<file path="config.mk">
export PLATFORM = ihp-sg13g2
export DESIGN_NAME = rptr_empty
export DESIGN_NICKNAME = d
export VERILOG_FILES = /design/src/rtl/rptr_empty.sv
export SDC_FILE = /design/constraint.sdc
export NUM_CORES = 1
export LEC_CHECK = 0
export BUFFER_PORTS_ARGS = -buffer_cell sg13g2_buf_2
export CAP_MARGIN = 40
export CORE_MARGIN = 20
export CORE_UTILIZATION = 45
export DETAILED_ROUTE_END_ITERATION = 10
export PLACE_DENSITY = 0.67
export SLEW_MARGIN = 0
export SYNTH_ARGS = -nofsm -noshare
export SYNTH_HDL_FRONTEND = slang
export SYNTH_SLANG_ARGS = --single-unit
</file>
<file path="constraint.sdc">
create_clock -name rclk -period 3.61 [get_ports rclk]
set_input_delay 0.722 -clock rclk [delete_from_list [all_inputs] [get_ports rclk]]
set_output_delay 0.722 -clock rclk [all_outputs]
set_load 0.01 [all_outputs]
</file>
<file path="src/rtl/rptr_empty.sv">
// Async FIFO read-side pointer/empty controller: binary+Gray read pointer, registered empty, level, sticky underflow.
// Latency 1 rclk; pops are ignored while empty. Optional ralmost_empty output with `define RPTR_ALMOST_EMPTY_EN.
module rptr_empty #(
  parameter int ADDRSIZE  = 4,
  parameter int AE_THRESH = 2
) (
  input  logic                rclk,
  input  logic                rst,
  input  logic                rinc,
  input  logic [ADDRSIZE:0]   rq2_wptr,
`ifdef RPTR_ALMOST_EMPTY_EN
  output logic                ralmost_empty,
`endif
  output logic [ADDRSIZE-1:0] raddr,
  output logic [ADDRSIZE:0]   rptr,
  output logic                rempty,
  output logic [ADDRSIZE:0]   rlevel,
  output logic                runderflow
);

  logic [ADDRSIZE:0] rbin_q, rbin_d;
  logic [ADDRSIZE:0] rptr_q, rptr_d;
  logic [ADDRSIZE:0] rlevel_q, rlevel_d;
  logic              rempty_q, rempty_d;
  logic              runder_q, runder_d;
  logic [ADDRSIZE:0] wbin;
  logic              pop;

  // Gray-to-binary: each binary bit is the XOR of all Gray bits at or above it.
  always_comb begin
    wbin = '0;
    for (int i = 0; i <= ADDRSIZE; i++) begin
      wbin[i] = ^(rq2_wptr >> i);
    end
  end

  always_comb begin
    pop      = rinc & ~rempty_q;
    rbin_d   = rbin_q + {{ADDRSIZE{1'b0}}, pop};
    rptr_d   = (rbin_d >> 1) ^ rbin_d;
    rempty_d = (rptr_d == rq2_wptr);
    rlevel_d = wbin - rbin_d;
    runder_d = runder_q | (rinc & rempty_q);
  end

  always_ff @(posedge rclk) begin
    if (rst) begin
      rbin_q   <= '0;
      rptr_q   <= '0;
      rempty_q <= 1'b1;
      rlevel_q <= '0;
      runder_q <= 1'b0;
    end else begin
      rbin_q   <= rbin_d;
      rptr_q   <= rptr_d;
      rempty_q <= rempty_d;
      rlevel_q <= rlevel_d;
      runder_q <= runder_d;
    end
  end

`ifdef RPTR_ALMOST_EMPTY_EN
  localparam logic [ADDRSIZE:0] AE_LVL = (ADDRSIZE+1)'(AE_THRESH);
  logic ralmost_q, ralmost_d;

  always_comb begin
    ralmost_d = (rlevel_d <= AE_LVL);
  end

  always_ff @(posedge rclk) begin
    if (rst) begin
      ralmost_q <= 1'b1;
    end else begin
      ralmost_q <= ralmost_d;
    end
  end

  assign ralmost_empty = ralmost_q;
`endif

  assign raddr      = rbin_q[ADDRSIZE-1:0];
  assign rptr       = rptr_q;
  assign rempty     = rempty_q;
  assign rlevel     = rlevel_q;
  assign runderflow = runder_q;

endmodule

</file>
<file path="ihp-sg13g2_excerpts/config.mk">
# From ihp-sg13g2/config.mk (excerpt)
# A value set with ?= is a default, which the design's own settings replace.
export DONT_USE_CELLS += \
sg13g2_lgcp_1 \
sg13g2_sighold \
sg13g2_slgcp_1 \
sg13g2_dfrbp_2
export MIN_ROUTING_LAYER    ?= Metal2
export MAX_ROUTING_LAYER    ?= Metal5
</file>
<file path="ihp-sg13g2_excerpts/tech.lef">
# From ihp-sg13g2/lef/sg13g2_tech.lef (excerpt)
LAYER Metal2
  TYPE ROUTING ;
  DIRECTION VERTICAL ;
  PITCH 0.48 ;
  WIDTH 0.20 ;
END Metal2
LAYER Metal3
  TYPE ROUTING ;
  DIRECTION HORIZONTAL ;
  PITCH 0.42 ;
  WIDTH 0.20 ;
END Metal3
LAYER Metal4
  TYPE ROUTING ;
  DIRECTION VERTICAL ;
  PITCH 0.48 ;
  WIDTH 0.20 ;
END Metal4
LAYER Metal5
  TYPE ROUTING ;
  DIRECTION HORIZONTAL ;
  PITCH 0.42 ;
  WIDTH 0.20 ;
END Metal5
# From ihp-sg13g2/lef/sg13g2_stdcell.lef (excerpt)
SITE CoreSite
  CLASS CORE ;
  SIZE 0.48 BY 3.78 ;
END CoreSite
</file>
<file path="ihp-sg13g2_excerpts/setRC.tcl">
# From ihp-sg13g2/setRC.tcl (excerpt)
# kohm/um and pF/um, for estimates until the routed wires are extracted.
set_layer_rc -layer Metal2 -resistance 2.53519E-03 -capacitance 1.69121E-04
set_layer_rc -layer Metal3 -resistance 1.54329E-03 -capacitance 1.82832E-04
set_layer_rc -layer Metal4 -resistance 6.31424E-04 -capacitance 1.66454E-04
set_layer_rc -layer Metal5 -resistance 6.84051E-04 -capacitance 8.57431E-05
set_wire_rc -signal -resistance 2.07259E-03 -capacitance 1.73072E-04
set_wire_rc -clock -resistance 2.48603E-03 -capacitance 1.44812E-04
</file>
<file path="ihp-sg13g2_excerpts/cells.lib">
/* Parts of the Liberty data used for synthesis and timing (excerpt, values as in the source). It
   holds, for a selection of cell families, the type with the most total area after synthesis of run
   1. It also covers part of the worst setup path after layout of run 1. Delay tables are given for
   some arcs of that path, cut to the rows and columns near its slews and loads. Where several
   tables fit an arc's edges, the slowest sets its delay; tables that set no delay on this path are
   left out. Everything else is left out. */
/* ihp-sg13g2/lib/sg13g2_stdcell_typ_1p20V_25C.lib */
library (sg13g2_stdcell_typ_1p20V_25C) {
  delay_model : table_lookup;
  capacitive_load_unit (1,pf);
  leakage_power_unit : "1pW";
  time_unit : "1ns";
  voltage_unit : "1V";
  nom_temperature : 25;
  nom_voltage : 1.2;
  operating_conditions (sg13g2_stdcell_typ_1p20V_25C) {
    process : 1;
    temperature : 25;
    voltage : 1.2;
  }
  lu_table_template (TIMING_DELAY_7x7ds1) {
    variable_1 : input_net_transition;
    variable_2 : total_output_net_capacitance;
  }
  cell (sg13g2_buf_2) {
    area : 9.072;
    pin (X) {
      direction : "output";
      function : "A";
      timing () {
        related_pin : "A";
        timing_sense : positive_unate;
        timing_type : combinational;
        cell_rise (TIMING_DELAY_7x7ds1) {
          index_1 ("0.0186, 0.0966");
          index_2 ("0.001, 0.0468, 0.078");
          values ( \
            "0.0560683, 0.126202, 0.169967", \
            "0.0935084, 0.164723, 0.20844" \
          );
        }
      }
    }
    pin (A) {
      direction : "input";
      capacitance : 0.00261926;
    }
  }
  cell (sg13g2_dfrbpq_1) {
    area : 48.9888;
    cell_leakage_power : 510.516;
    pin (Q) {
      direction : "output";
      function : "IQ";
    }
    pin (CLK) {
      direction : "input";
      capacitance : 0.00276968;
    }
    pin (D) {
      direction : "input";
      capacitance : 0.00141962;
    }
    pin (RESET_B) {
      direction : "input";
      capacitance : 0.00508666;
    }
    ff (IQ,IQN) {
      clear : "RESET_B'";
      clocked_on : "CLK";
      next_state : "D";
    }
  }
  cell (sg13g2_mux2_1) {
    area : 18.144;
    pin (X) {
      direction : "output";
      function : "(!S*A0)+(S*A1)";
      timing () {
        related_pin : "S";
        timing_sense : negative_unate;
        timing_type : combinational;
        when : "(A0 * !A1)";
        cell_rise (TIMING_DELAY_7x7ds1) {
          index_1 ("0.0186, 0.0966, 0.174");
          index_2 ("0.001, 0.0234, 0.039");
          values ( \
            "0.115562, 0.184804, 0.228487", \
            "0.148863, 0.218209, 0.261906", \
            "0.169573, 0.238893, 0.282511" \
          );
        }
      }
    }
    pin (A0) {
      direction : "input";
      capacitance : 0.00278055;
    }
    pin (A1) {
      direction : "input";
      capacitance : 0.00288461;
    }
    pin (S) {
      direction : "input";
      capacitance : 0.00505031;
    }
  }
  cell (sg13g2_nand3_1) {
    area : 9.072;
    pin (Y) {
      direction : "output";
      function : "!(A*B*C)";
      timing () {
        related_pin : "C";
        timing_sense : negative_unate;
        timing_type : combinational;
        cell_fall (TIMING_DELAY_7x7ds1) {
          index_1 ("0.174, 0.3294, 0.6408");
          index_2 ("0.001, 0.0234");
          values ( \
            "0.099889, 0.250183", \
            "0.123249, 0.295429", \
            "0.153729, 0.37037" \
          );
        }
      }
    }
    pin (A) {
      direction : "input";
      capacitance : 0.00287977;
    }
    pin (B) {
      direction : "input";
      capacitance : 0.00300949;
    }
    pin (C) {
      direction : "input";
      capacitance : 0.00297917;
    }
  }
  cell (sg13g2_nor2_1) {
    area : 7.2576;
    cell_leakage_power : 82.9235;
    pin (Y) {
      direction : "output";
      function : "!(A+B)";
    }
    pin (A) {
      direction : "input";
      capacitance : 0.00304068;
    }
    pin (B) {
      direction : "input";
      capacitance : 0.00291906;
    }
  }
  cell (sg13g2_nor2b_2) {
    area : 12.7008;
    pin (Y) {
      direction : "output";
      function : "!(A+!B_N)";
      timing () {
        related_pin : "B_N";
        timing_sense : positive_unate;
        timing_type : combinational;
        cell_rise (TIMING_DELAY_7x7ds1) {
          index_1 ("0.0186, 0.0966, 0.174");
          index_2 ("0.001, 0.0468");
          values ( \
            "0.0785573, 0.213982", \
            "0.116584, 0.252127", \
            "0.14183, 0.278166" \
          );
        }
      }
    }
    pin (A) {
      direction : "input";
      capacitance : 0.00567165;
    }
    pin (B_N) {
      direction : "input";
      capacitance : 0.00268047;
    }
  }
  cell (sg13g2_o21ai_1) {
    area : 9.072;
    pin (Y) {
      direction : "output";
      function : "!((A1+A2)*B1)";
      timing () {
        related_pin : "A2";
        timing_sense : negative_unate;
        timing_type : combinational;
        cell_rise (TIMING_DELAY_7x7ds1) {
          index_1 ("0.0186, 0.0966, 0.174");
          index_2 ("0.001, 0.0234");
          values ( \
            "0.0584838, 0.216364", \
            "0.0878974, 0.251992", \
            "0.108542, 0.286795" \
          );
        }
      }
    }
    pin (A1) {
      direction : "input";
      capacitance : 0.00337155;
    }
    pin (A2) {
      direction : "input";
      capacitance : 0.0033406;
    }
    pin (B1) {
      direction : "input";
      capacitance : 0.00320963;
    }
  }
  cell (sg13g2_or4_1) {
    area : 14.5152;
    pin (X) {
      direction : "output";
      function : "(A+B+C+D)";
      timing () {
        related_pin : "C";
        timing_sense : positive_unate;
        timing_type : combinational;
        cell_rise (TIMING_DELAY_7x7ds1) {
          index_1 ("0.174, 0.3294, 0.6408");
          index_2 ("0.001, 0.0234, 0.039");
          values ( \
            "0.128953, 0.197958, 0.241579", \
            "0.166645, 0.238558, 0.282223", \
            "0.218197, 0.297693, 0.340291" \
          );
        }
      }
    }
    pin (A) {
      direction : "input";
      capacitance : 0.00258785;
    }
    pin (B) {
      direction : "input";
      capacitance : 0.00249715;
    }
    pin (C) {
      direction : "input";
      capacitance : 0.00246439;
    }
    pin (D) {
      direction : "input";
      capacitance : 0.00238229;
    }
  }
  cell (sg13g2_xnor2_1) {
    area : 14.5152;
    cell_leakage_power : 194.767;
    pin (Y) {
      direction : "output";
      function : "!(A^B)";
    }
    pin (A) {
      direction : "input";
      capacitance : 0.00562179;
    }
    pin (B) {
      direction : "input";
      capacitance : 0.00508831;
    }
  }
  cell (sg13g2_xor2_1) {
    area : 14.5152;
    pin (X) {
      direction : "output";
      function : "(A^B)";
      timing () {
        related_pin : "B";
        timing_sense : positive_unate;
        timing_type : combinational;
        when : "!A";
        cell_rise (TIMING_DELAY_7x7ds1) {
          index_1 ("0.0966, 0.174");
          index_2 ("0.0234, 0.039");
          values ( \
            "0.236836, 0.326459", \
            "0.258204, 0.347816" \
          );
        }
      }
    }
    pin (A) {
      direction : "input";
      capacitance : 0.00574527;
    }
    pin (B) {
      direction : "input";
      capacitance : 0.00513561;
    }
  }
}
</file>
# Word level (Yosys, flattened, before mapping)
# Index checks and enable logic that the tools add are counted.
# word_totals
reg_bits	17
input_bits	8
# op_classes
n_addsub	2
n_eq_ne	1
bitwise	5
reduce_logical	5
# ops
operator	count
$reduce_xor 5->1	5
$add 5x1->5	1
$eq 5x5->1	1
$sub 5x5->5	1
$xor 4x5->5	1
$and 1x1->1	2
$not 1->1	1
$or 1x1->1	1

# Depth between registers and ports, before layout
# Gate-level depths: netlist of run 1.
# depth
depth_word	5
ltp_mapped	7
mapped_depth_nobuf	7

# Worst setup path before layout of run 1
# No wires, ideal clock.
# synth_path
path_kind	input -> register
start	input port rinc
end	register rlevel_q[4], in the netlist rlevel[4]
setup_ns	0.118
arrival_time_ns	1.784
setup_slack_ns	1.707
stages	7
path_cell_list	nor2b_2 > xor2_1 > nand3_1 > o21ai_1 > or4_1 > nand4_1 > mux2_1
# synth_via
elab_chain_len	3
# synth_rtl
item	line	rtl
start, declared	9	input logic rinc,
$and 1x1->1	38	pop = rinc & ~rempty_q;
$add 5x1->5	39	rbin_d = rbin_q + {{ADDRSIZE{1'b0}}, pop};
$sub 5x5->5	42	rlevel_d = wbin - rbin_d;
end signal, assigned	57	rlevel_q <= rlevel_d;
end, declared	23	logic [ADDRSIZE:0] rlevel_q, rlevel_d;
# No other way between the ends.
# A chain may end at the register's enable or synchronous reset.

# Final worst setup path of run 1
# Ends and elaborated chain as after synthesis.

# The excerpt's cells in the synthesized netlist of run 1
# synth_cells_by_type
cell_type	count	area_um2
dfrbpq_1	16	783.8
xnor2_1	15	217.7
nor2_1	16	116.1
xor2_1	7	101.6
mux2_1	4	72.6
o21ai_1	6	54.4
nand3_1	3	27.2
or4_1	1	14.5
nor2b_2	1	12.7
types not in the excerpt (18)	42	393.6
total	111	1794.3

# Worst setup path after layout of run 1, arc by arc
# Loads are pin plus wire capacitance. Wire resistance can move a delay away from a plain table lookup.
# layout_path_start
path_kind	input -> register
port_arrival_ns	0.7220
# layout_path_arcs
cell_type	pins	edges	wire_delay_in_ns	input_transition_ns	fanout	load_cap_pF	cell_delay_ns	out_arrival_ns
buf_2	A -> X	rise -> rise	0.0000	0.0001	3	0.0112	0.0627	0.7847
nor2b_2	B_N -> Y	rise -> rise	0.0001	0.0328	6	0.0276	0.1640	0.9488
xor2_1	B -> X	rise -> rise	0.0002	0.1326	6	0.0301	0.2850	1.2340
nand3_1	C -> Y	rise -> fall	0.0003	0.2704	1	0.0042	0.1374	1.3717
o21ai_1	A2 -> Y	fall -> rise	0.0000	0.0793	5	0.0201	0.2201	1.5918
or4_1	C -> X	rise -> rise	0.0002	0.2272	1	0.0035	0.1498	1.7419
nand4_1	C -> Y	rise -> fall	0.0000	0.0326	1	0.0055	0.1195	1.8614
mux2_1	S -> X	fall -> rise	0.0000	0.1075	1	0.0017	0.1540	2.0155
# layout_path_end
arrival_time_ns	2.0155
t_required_ns	3.6769
setup_slack_ns	1.6614

==> summary.md, run 1 <==
| Metric | Value |
|---|---|
| TritonCTS Buffers | `5` |
| Row count | `15` |
| Vias in the first global route | `850` |
| Reg2Reg Depth | `7` |
| Setup skew after layout | `0.0107 ns` |
| Warnings, synthesis | `1` |
| Status | `finished clean` |
| Hold path depth | `2` |
| Largest net degree at the start of global routing | `9` |
| RSZ-0062 raised after global routing | `false` |
| Worst slew pin tran | `~0.38 ns` |
| Distinct cells, synth | `27` |
| Multi-input gate area | `973 µm²` |
| Peak Freq | `0.513 GHz` |
| Commonest non-fill, non-tap cell in the layout | `buf_2` |
| Hold path start | `runderflow` |
| Syn Inst Count | `111` |
| Layout cell share with drive strength beyond 1 | `0.201` |
| Total grt overflow | `0` |
| Gpl congestion | `a little over 0.5` |
| Synth Flop Type | `dfrbpq_1` |
| Final setup viols | `0` |
| Max-fanout violation count | `0` |
| Core ar. | `about 3600 µm²` |
| Drt pass-1 iters | `4` |
| Tmin final | `about 1.9 ns` |
| Die height | `103 µm` |
| Max-slew headroom | `0.850` |
| Pwr Density | `179 nW/µm²` |
| DR DRC count | `0` |
| CP Max Fanout | `6` |
| Lkg Pwr | `93.6 nW` |
| Worst Hold Class | `reg2reg` |
| # Taps | `0` |
| Die W | `a little over 100 µm` |
| Setup bufs post-CTS | `0` |
| Hold_buf cts | `0` |
| Setup CP Type | `in2reg` |
| Vias/cell | `5.33` |
| DR WL/cell | `19.9 µm` |
| Syn_area_per_cell | `between 15 and 20 µm²` |
| Synthesized area | `1790 µm²` |
| Drt total wl | `~3.1 mm` |
| Fill cell count | `roughly 210` |
| Critical Path RT | `approximately 3.7 ns` |
| PnR Total Power | `0.000386 W` |
| CTS tree | `done` |
| CP Data Arrival Time | `2.02 ns` |
| Worst Setup End Kind | `register` |
| CTS-repair resized insts | `0` |
| Synthesis-to-layout area growth | `20.2%` |
| Initial antenna violation count | `0` |
| Reg2reg start | `rbin_q[0]` |
| Final nets | `~160` |
| Post-DP HPWL | `2.52 mm` |
| Yosys reg bits | `16` |
| Clock transition at path regs | `0.05 ns` |
| Register Area | `784 µm²` |
| Clock sinks | `16` |
| Total track usage | `0.0441` |
| Worst hold endpoint | `runderflow` |
| Initial cell density of the core | `0.503` |
| Die area | `10600 µm²` |
| N_diodes | `0` |
| Max-cap violations | `0` |
| Initial drt markers | `34` |
| Root Driver | `buf_2` |
| Setup TNS | `0 ns` |
| Routed Antenna Nets | `0` |
| Fin crit share | `0.540` |
| Final hold vios | `0` |
| Clk buf depth | `2` |
| I/O pin total | `24` |
| Startpoint types | `primary input` |
| Sequential element share of the synthesized area | `0.437` |
| Peak supply drop | `570 µV` |
| Via count | `821` |
| Max Slew Vio Count | `0` |
| Htree depth | `2` |
| First-pass GRT wire length | `5.06 mm` |
| PortBufs | `23` |
| Worst flop-to-flop path endpoint | `rempty` |
| Reg-to-reg slack, setup | `2.04 ns` |
| Most frequent cells in the layout | `buf_2 (28), nor2_1 (16), dfrbpq_1 (16), tiehi (16), xnor2_1 (15)` |
| Clock latency on the worst-skew pair | `0.19 ns` |
## through the flow
stage	utilization	area (µm²)	cells	hold WS, ns	worst slack, ns
after floorplan	-	1900	126	0.286	1.71
after global placement	0.592	2110	149	0.307	1.56
after detailed placement	0.592	2110	149	0.305	1.48
after CTS	0.605	2160	154	0.320	1.67
after global routing	0.605	2160	154	0.344	1.55
final	0.605	2160	154	0.308	1.66
## cell usage after synthesis, drive strengths merged (4+ instances only)
library cell | count | area, µm²
nand2 | 4 | 29.0
dfrbpq | 16 | 784
mux2 | 4 | 72.6
xor2 | 7 | 102
a21oi | 4 | 36.3
xnor2 | 15 | 218
nor2b | 8 | 76.2
and2 | 5 | 45.4
o21ai | 6 | 54.4
nor2 | 16 | 116
## routing by layer
metal   track usage  vias up  wire, µm
Metal5            0        -         0
Metal4            0        0       121
Metal2        0.104      348      1530
Metal1            -      455         -
Metal3       0.0756       18      1420
## worst max path at each step
| stage | start | endpoint | slack [ns] |
|---|---|---|---|
| floorplan | rinc | rlevel[4] | 1.71 |
| global placement | rinc | rempty | 1.56 |
| detailed placement | rinc | rlevel[4] | 1.48 |
| CTS | rinc | rlevel[4] | 1.67 |
| global route | rinc | rlevel[4] | 1.55 |
| finish | rinc | rlevel[4] | 1.66 |
## flip-flops by register name, summed over array words and instances, names as in the netlist
name,count
rbin_q,5
rlevel,5
rptr,4
rempty,1
runderflow,1
## worst max-delay path, cell delays in order
cell     delay, ns
buf_2         0.06
nor2b_2       0.16
xor2_1        0.28
nand3_1       0.14
o21ai_1       0.22
or4_1         0.15
nand4_1       0.12
mux2_1        0.15
## cell families (layout without fill, tap and decap cells)
group | count (synthesis) | in the layout | share of synthesized area
AOI/OAI and AO/OA | 14 | 14 | 0.0768
xor gates and xnor gates | 22 | 22 | 0.178
buffers and inverters | 5 | 33 | 0.0172
DFF | 16 | 16 | 0.437
muxes | 4 | 4 | 0.0404
other | 1 | 16 | 0.00404
and+or+nand+nor | 49 | 49 | 0.247
## power by group
part	internal [W]	switching, W
registers	0.000255	0.00000411
logic	0.0000289	0.0000327
clock network	0.0000273	0.0000382
total	0.000311	0.0000749
## layout make-up
| cell class | count | area share |
|---|---|---|
| clock buffers | 5 | 0.0210 |
| flip-flops and latches | 16 | 0.363 |
| repair buffers | 25 | 0.103 |
| multi-input cells | 89 | 0.451 |
| tie cells | 16 | 0.0538 |
| inverters | 3 | 0.00757 |
(Power assumes the default switching activity.)
==> inputs of run 2 (changes only) <==
Clock period 3.61 ns to 2 ns, I/O delays scaled along.
==> run 2 against run 1 <==
Compared with the run above:
- core utilization up 0.20 points
- die area unchanged
- clock-buffer cell count unchanged
- critical path depth unchanged
- worst setup slack worse by 1.3 ns
- wire length down 0.55%
- non-clock buffer count up 1
- total power up 81%
- largest cell class unchanged
- clock power up 81%
- combinational power up 82%
==> summary.md, run 2 (synthesis results as in run 1) <==
| Metric | Value |
|---|---|
| Multi-input gate area | `973 µm²` |
| Htree depth | `2` |
| Largest net degree at the start of global routing | `9` |
| Worst Setup SP | `rq2_wptr[4]` |
| Dpl ws | `0.227 ns` |
| Via count | `795` |
| Setup TNS | `0 ns` |
| Final Util | `0.607` |
| Critical path, cell by cell | `buf_2, xnor2_1, xor2_1, nor3_1, o21ai_1, or4_1, nand4_1, mux2_1` |
| Worst flop-to-flop path endpoint | `rlevel[4]` |
| # Taps | `0` |
| Clock latency on the worst-skew pair | `approximately 0.19 ns` |
| Setup crit end | `rlevel[4]` |
| Peak supply drop | `approximately 3400 µV` |
| Core ar. | `3570 µm²` |
| Reg2reg start | `rbin_q[0]` |
| Slowest CP cell | `xor2_1` |
| Lkg Pwr | `~94 nW` |
| Max Slew Vio Count | `0` |
| Cell Count Post-Placement | `150` |
| Die height | `103 µm` |
| Clock sinks | `16` |
| Final hold vios | `0` |
| CP Data Arrival Time | `roughly 1.7 ns` |
| RSZ-0062 raised after global routing | `false` |
| Initial antenna violation count | `0` |
| PortBufs | `23` |
| Total track usage | `0.0442` |
| Register Area | `784 µm²` |
| Initial cell density of the core | `0.503` |
| Max-slew headroom | `0.856` |
| Gpl congestion | `0.523` |
| Max-cap violations | `0` |
| Hold_buf cts | `0` |
| Most frequent cells in the layout | `buf_2 (28), nor2_1 (16), dfrbpq_1 (16), tiehi (16), xnor2_1 (15)` |
| N_diodes | `0` |
| Clock transition at path regs | `0.04 ns` |
| Row count | `15` |
| Tmin final | `1.59 ns` |
| Worst Hold Class | `reg2reg` |
| Top delay family on crit path | `XOR/XNOR gates` |
| CP Max Fanout | `6` |
| Final WS setup | `about 0.4 ns` |
| I/O pin total | `24` |
| Final nets | `165` |
| Final setup viols | `0` |
| Slowest stage delay, CP | `approximately 0.25 ns` |
| Setup CP Type | `in2reg` |
| Startpoint types | `primary input` |
| Commonest non-fill, non-tap cell in the layout | `buf_2` |
| Initial drt markers | `56` |
| Vias/cell | `5.13` |
| Max-fanout violation count | `0` |
| Reg2Reg Depth | `7` |
| Status | `finished clean` |
| TritonCTS Buffers | `5` |
| Fin crit share | `0.797` |
| CP Buf/Inv Count | `1` |
| Fin cells | `between 150 and 200` |
| Worst path depth | `8` |
| First-pass GRT wire length | `approximately 5.1 mm` |
| Layout cell share with drive strength beyond 1 | `0.200` |
| Root Driver | `buf_2` |
| Drt pass-1 iters | `4` |
| Peak Freq | `0.627 GHz` |
| Reg-to-reg slack, setup | `between 0.4 and 0.5 ns` |
| Routed Antenna Nets | `0` |
| Worst Setup End Kind | `register` |
| Vias in the first global route | `between 800 and 900` |
| PnR Total Power | `about 0.00070 W` |
| Synthesis-to-layout area growth | `20.6%` |
| Pwr Density | `322 nW/µm²` |
| DR WL/cell | `19.7 µm` |
| Hold path start | `runderflow` |
| DR DRC count | `0` |
| CTS tree | `done` |
| Fill cell count | `214` |
| Clk buf depth | `2` |
| Setup bufs post-CTS | `0` |
| Setup skew after layout | `0.0107 ns` |
| Die area | `10600 µm²` |
| CTS-repair resized insts | `0` |
| Drt total wl | `between 3 and 4 mm` |
| Total grt overflow | `0` |
| Die W | `~100 µm` |
| Post-DP HPWL | `2.50 mm` |
| Worst slew pin tran | `0.361 ns` |
| Critical Path RT | `2.06 ns` |
-- run 2: changes by cell type in the layout (fill, tap and decap cells not counted), sizes merged --
cell	previous run	this run
buf	30	31
-- run 2: layout make-up --
cell class,count,share of cell area
Timing Repair Buffer,26,0.106
Tie cell,16,0.0536
Clock buffer,5,0.0210
Inverter,3,0.00754
Sequential cell,16,0.362
Multi-Input combinational cell,89,0.449
-- run 2: worst min path at each step --
stage / cells after the start / end / slack (ns)
after CTS: 2 / runderflow / 0.32
after global routing: 2 / rbin_q[3] / 0.36
final: 2 / runderflow / 0.32
after global placement: 2 / runderflow / 0.34
after detailed placement: 2 / runderflow / 0.30
after floorplan: 2 / runderflow / 0.29
-- run 2: per-stage QoR --
| step | hold WS, ns | instance area (µm²) |
|---|---|---|
| 6_report | 0.317 | 2160 |
| 5_1_grt | 0.355 | 2160 |
| 4_1_cts | 0.317 | 2160 |
| 3_5_place_dp | 0.300 | 2120 |
| 3_3_place_gp | 0.336 | 2120 |
| 2_1_floorplan | 0.286 | 1900 |
-- run 2: layer usage --
layer | vias up | wire length [µm] | GRT usage | share of wire
Metal1 | 455 | - | - | -
Metal2 | 336 | 1550 | 0.107 | 0.51
Metal3 | 4 | 1460 | 0.0736 | 0.48
Metal4 | 0 | 42 | 0 | 0.014
Metal5 | - | 0 | 0 | 0
-- run 2: worst reg2reg max path, stage delays in order (launching register included) --
cell and delay (ns):
dfrbpq_1 0.26, nand3b_1 0.19, nor3_1 0.17, nor2_1 0.16, a21oi_1 0.19, or4_1 0.15, nand4_1 0.13, mux2_1 0.16
-- run 2: power breakdown --
part / switching [W] / internal [W]
combinational: 0.0000588 / 0.0000530
clock: 0.0000694 / 0.0000494
sequential: 0.00000711 / 0.000459
total: 0.000135 / 0.000562
==> inputs of run 3 (changes only) <==
Clock period 2 ns to 1.6 ns, I/O delays scaled along.
==> run 3 against run 2 <==
Compared with the run above:
- clock-buffer cell count unchanged
- global-route usage about the same
- clock skew decreased by 0.0010 ns
- critical path depth unchanged
- non-clock buffer count increased by 9
- wire length decreased by 0.82%
- cell area increased by 3.3%
- clock power increased by 25%
- die area unchanged
- total power increased by 26%
- critical path type is now reg2reg
- largest power group unchanged
==> summary.md, run 3 (synthesis results as in run 1) <==
| Metric | Value |
|---|---|
| PortBufs | `23` |
| Layout cell share with drive strength beyond 1 | `0.195` |
| Final instance area | `2240 µm²` |
| Critical Path RT | `1.67 ns` |
| Row count | `15` |
| Total track usage | `0.0444` |
| Worst Setup End Kind | `register` |
| Setup skew after layout | `0.00965 ns` |
| Setup TNS | `0 ns` |
| Clock transition at path regs | `0.06 ns` |
| Die height | `just over 100 µm` |
| Max-fanout violation count | `0` |
| Setup bufs post-CTS | `0` |
| Max Slew Vio Count | `0` |
| N_diodes | `0` |
| CP Max Fanout | `7` |
| Hold_buf cts | `0` |
| Tmin final | `1.40 ns` |
| Startpoint types | `register` |
| Reg2Reg Depth | `8` |
| Via count | `between 800 and 900` |
| # Taps | `0` |
| Reg2reg start | `rbin_q[1]` |
| CTS tree | `done` |
| Drt total wl | `3.03 mm` |
| Root Driver | `buf_2` |
| Final hold vios | `0` |
| Initial cell density of the core | `0.503` |
| Peak Freq | `a little over 0.7 GHz` |
| Final nets | `174` |
| Setup crit end | `rlevel[4]` |
| TritonCTS Buffers | `5` |
| Initial antenna violation count | `0` |
| Setup CP Type | `reg2reg` |
| Gpl congestion | `0.519` |
| Synthesis-to-layout area growth | `24.6%` |
| Largest net degree at the start of global routing | `9` |
| Worst slew pin tran | `0.266 ns` |
| Vias in the first global route | `903` |
| DR WL/cell | `18.5 µm` |
| Max-slew headroom | `0.894` |
| Register Area | `784 µm²` |
| Die area | `10600 µm²` |
| Htree depth | `2` |
| I/O pin total | `24` |
| Multi-input gate area | `978 µm²` |
| Total grt overflow | `0` |
| Worst flop-to-flop path endpoint | `rlevel[4]` |
| Routed Antenna Nets | `0` |
| Dpl cell area | `2180 µm²` |
| Initial drt markers | `70` |
| DR DRC count | `0` |
| Most frequent cells in the layout | `buf_2 (28), nor2_1 (16), dfrbpq_1 (16), tiehi (16), xnor2_1 (15)` |
| Final setup viols | `0` |
| Clk buf depth | `2` |
| Drt pass-1 iters | `4` |
| CP Data Arrival Time | `1.46 ns` |
| Clock sinks | `16` |
| Worst Hold Class | `in2reg` |
| First-pass GRT wire length | `5.02 mm` |
| Peak supply drop | `about 3400 µV` |
| Fin crit share | `0.874` |
| Status | `finished clean` |
| Pwr Density | `~390 nW/µm²` |
| Clock latency on the worst-skew pair | `~0.19 ns` |
| Fill cell count | `193` |
| Commonest non-fill, non-tap cell in the layout | `buf_2` |
| Worst Setup SP | `rbin_q[1]` |
| Reg-to-reg slack, setup | `0.20 ns` |
| Lkg Pwr | `93.7 nW` |
| Max-cap violations | `0` |
| Die W | `103 µm` |
| Core ar. | `3570 µm²` |
| RSZ-0062 raised after global routing | `false` |
| Post-DP HPWL | `2.53 mm` |
| Vias/cell | `5.04` |
[run 3: cell type report]
cell class,instances,area share
multi-input combinational,89,0.437
clock buffer,5,0.0203
inverter,3,0.00731
timing repair buffer,35,0.132
sequential,16,0.351
tie,16,0.0519
[run 3: worst min-delay path by stage]
stage | startpoint | endpoint | slack (ns) | cells past startpoint
after floorplan | runderflow | runderflow | 0.29 | 2
after global placement | runderflow | runderflow | 0.33 | 2
after detailed placement | runderflow | runderflow | 0.30 | 2
after CTS | rst | rptr[3] | 0.28 | 2
after global routing | rst | rptr[3] | 0.27 | 2
final | rst | rptr[3] | 0.29 | 2
[run 3: repair_timing]
| item | CTS | global route |
|---|---|---|
| hold endpoints to repair | 0 | 0 |
| endpoints found under the setup margin | 0 | 1 |
| gates resized for setup | 0 | 1 |
[run 3: critical path, stage by stage (launching register included)]
cell      delay (ns)
dfrbpq_1        0.26
and2_1          0.15
a21oi_1         0.09
nor3_1          0.13
o21ai_1         0.13
buf_1           0.11
o21ai_1         0.09
nand4_1         0.15
mux2_1          0.16
[run 3: through the flow]
stage	util	hold WS, ns	total power, W	std cells	setup WS, ns
2_1_floorplan	-	0.286	0.000682	126	0.0994
6_report	0.627	0.286	0.000877	164	0.201
5_1_grt	0.627	0.268	0.000919	164	0.0731
3_5_place_dp	0.613	0.301	0.000735	159	0.0147
4_1_cts	0.625	0.277	0.000886	164	0.108
3_3_place_gp	0.613	0.335	0.000734	159	0.0440
[run 3: where the power goes]
group	switching [W]	internal, W	total [W]
clock network	0.0000875	0.0000618	0.000149
logic	0.0000747	0.0000700	0.000145
registers	0.00000848	0.000574	0.000583
total	0.000171	0.000706	0.000877
[run 3: per-layer routing]
metal	wire [µm]	global-route usage
Metal5	0	0
Metal4	63	0
Metal2	1480	0.106
Metal3	1490	0.0749
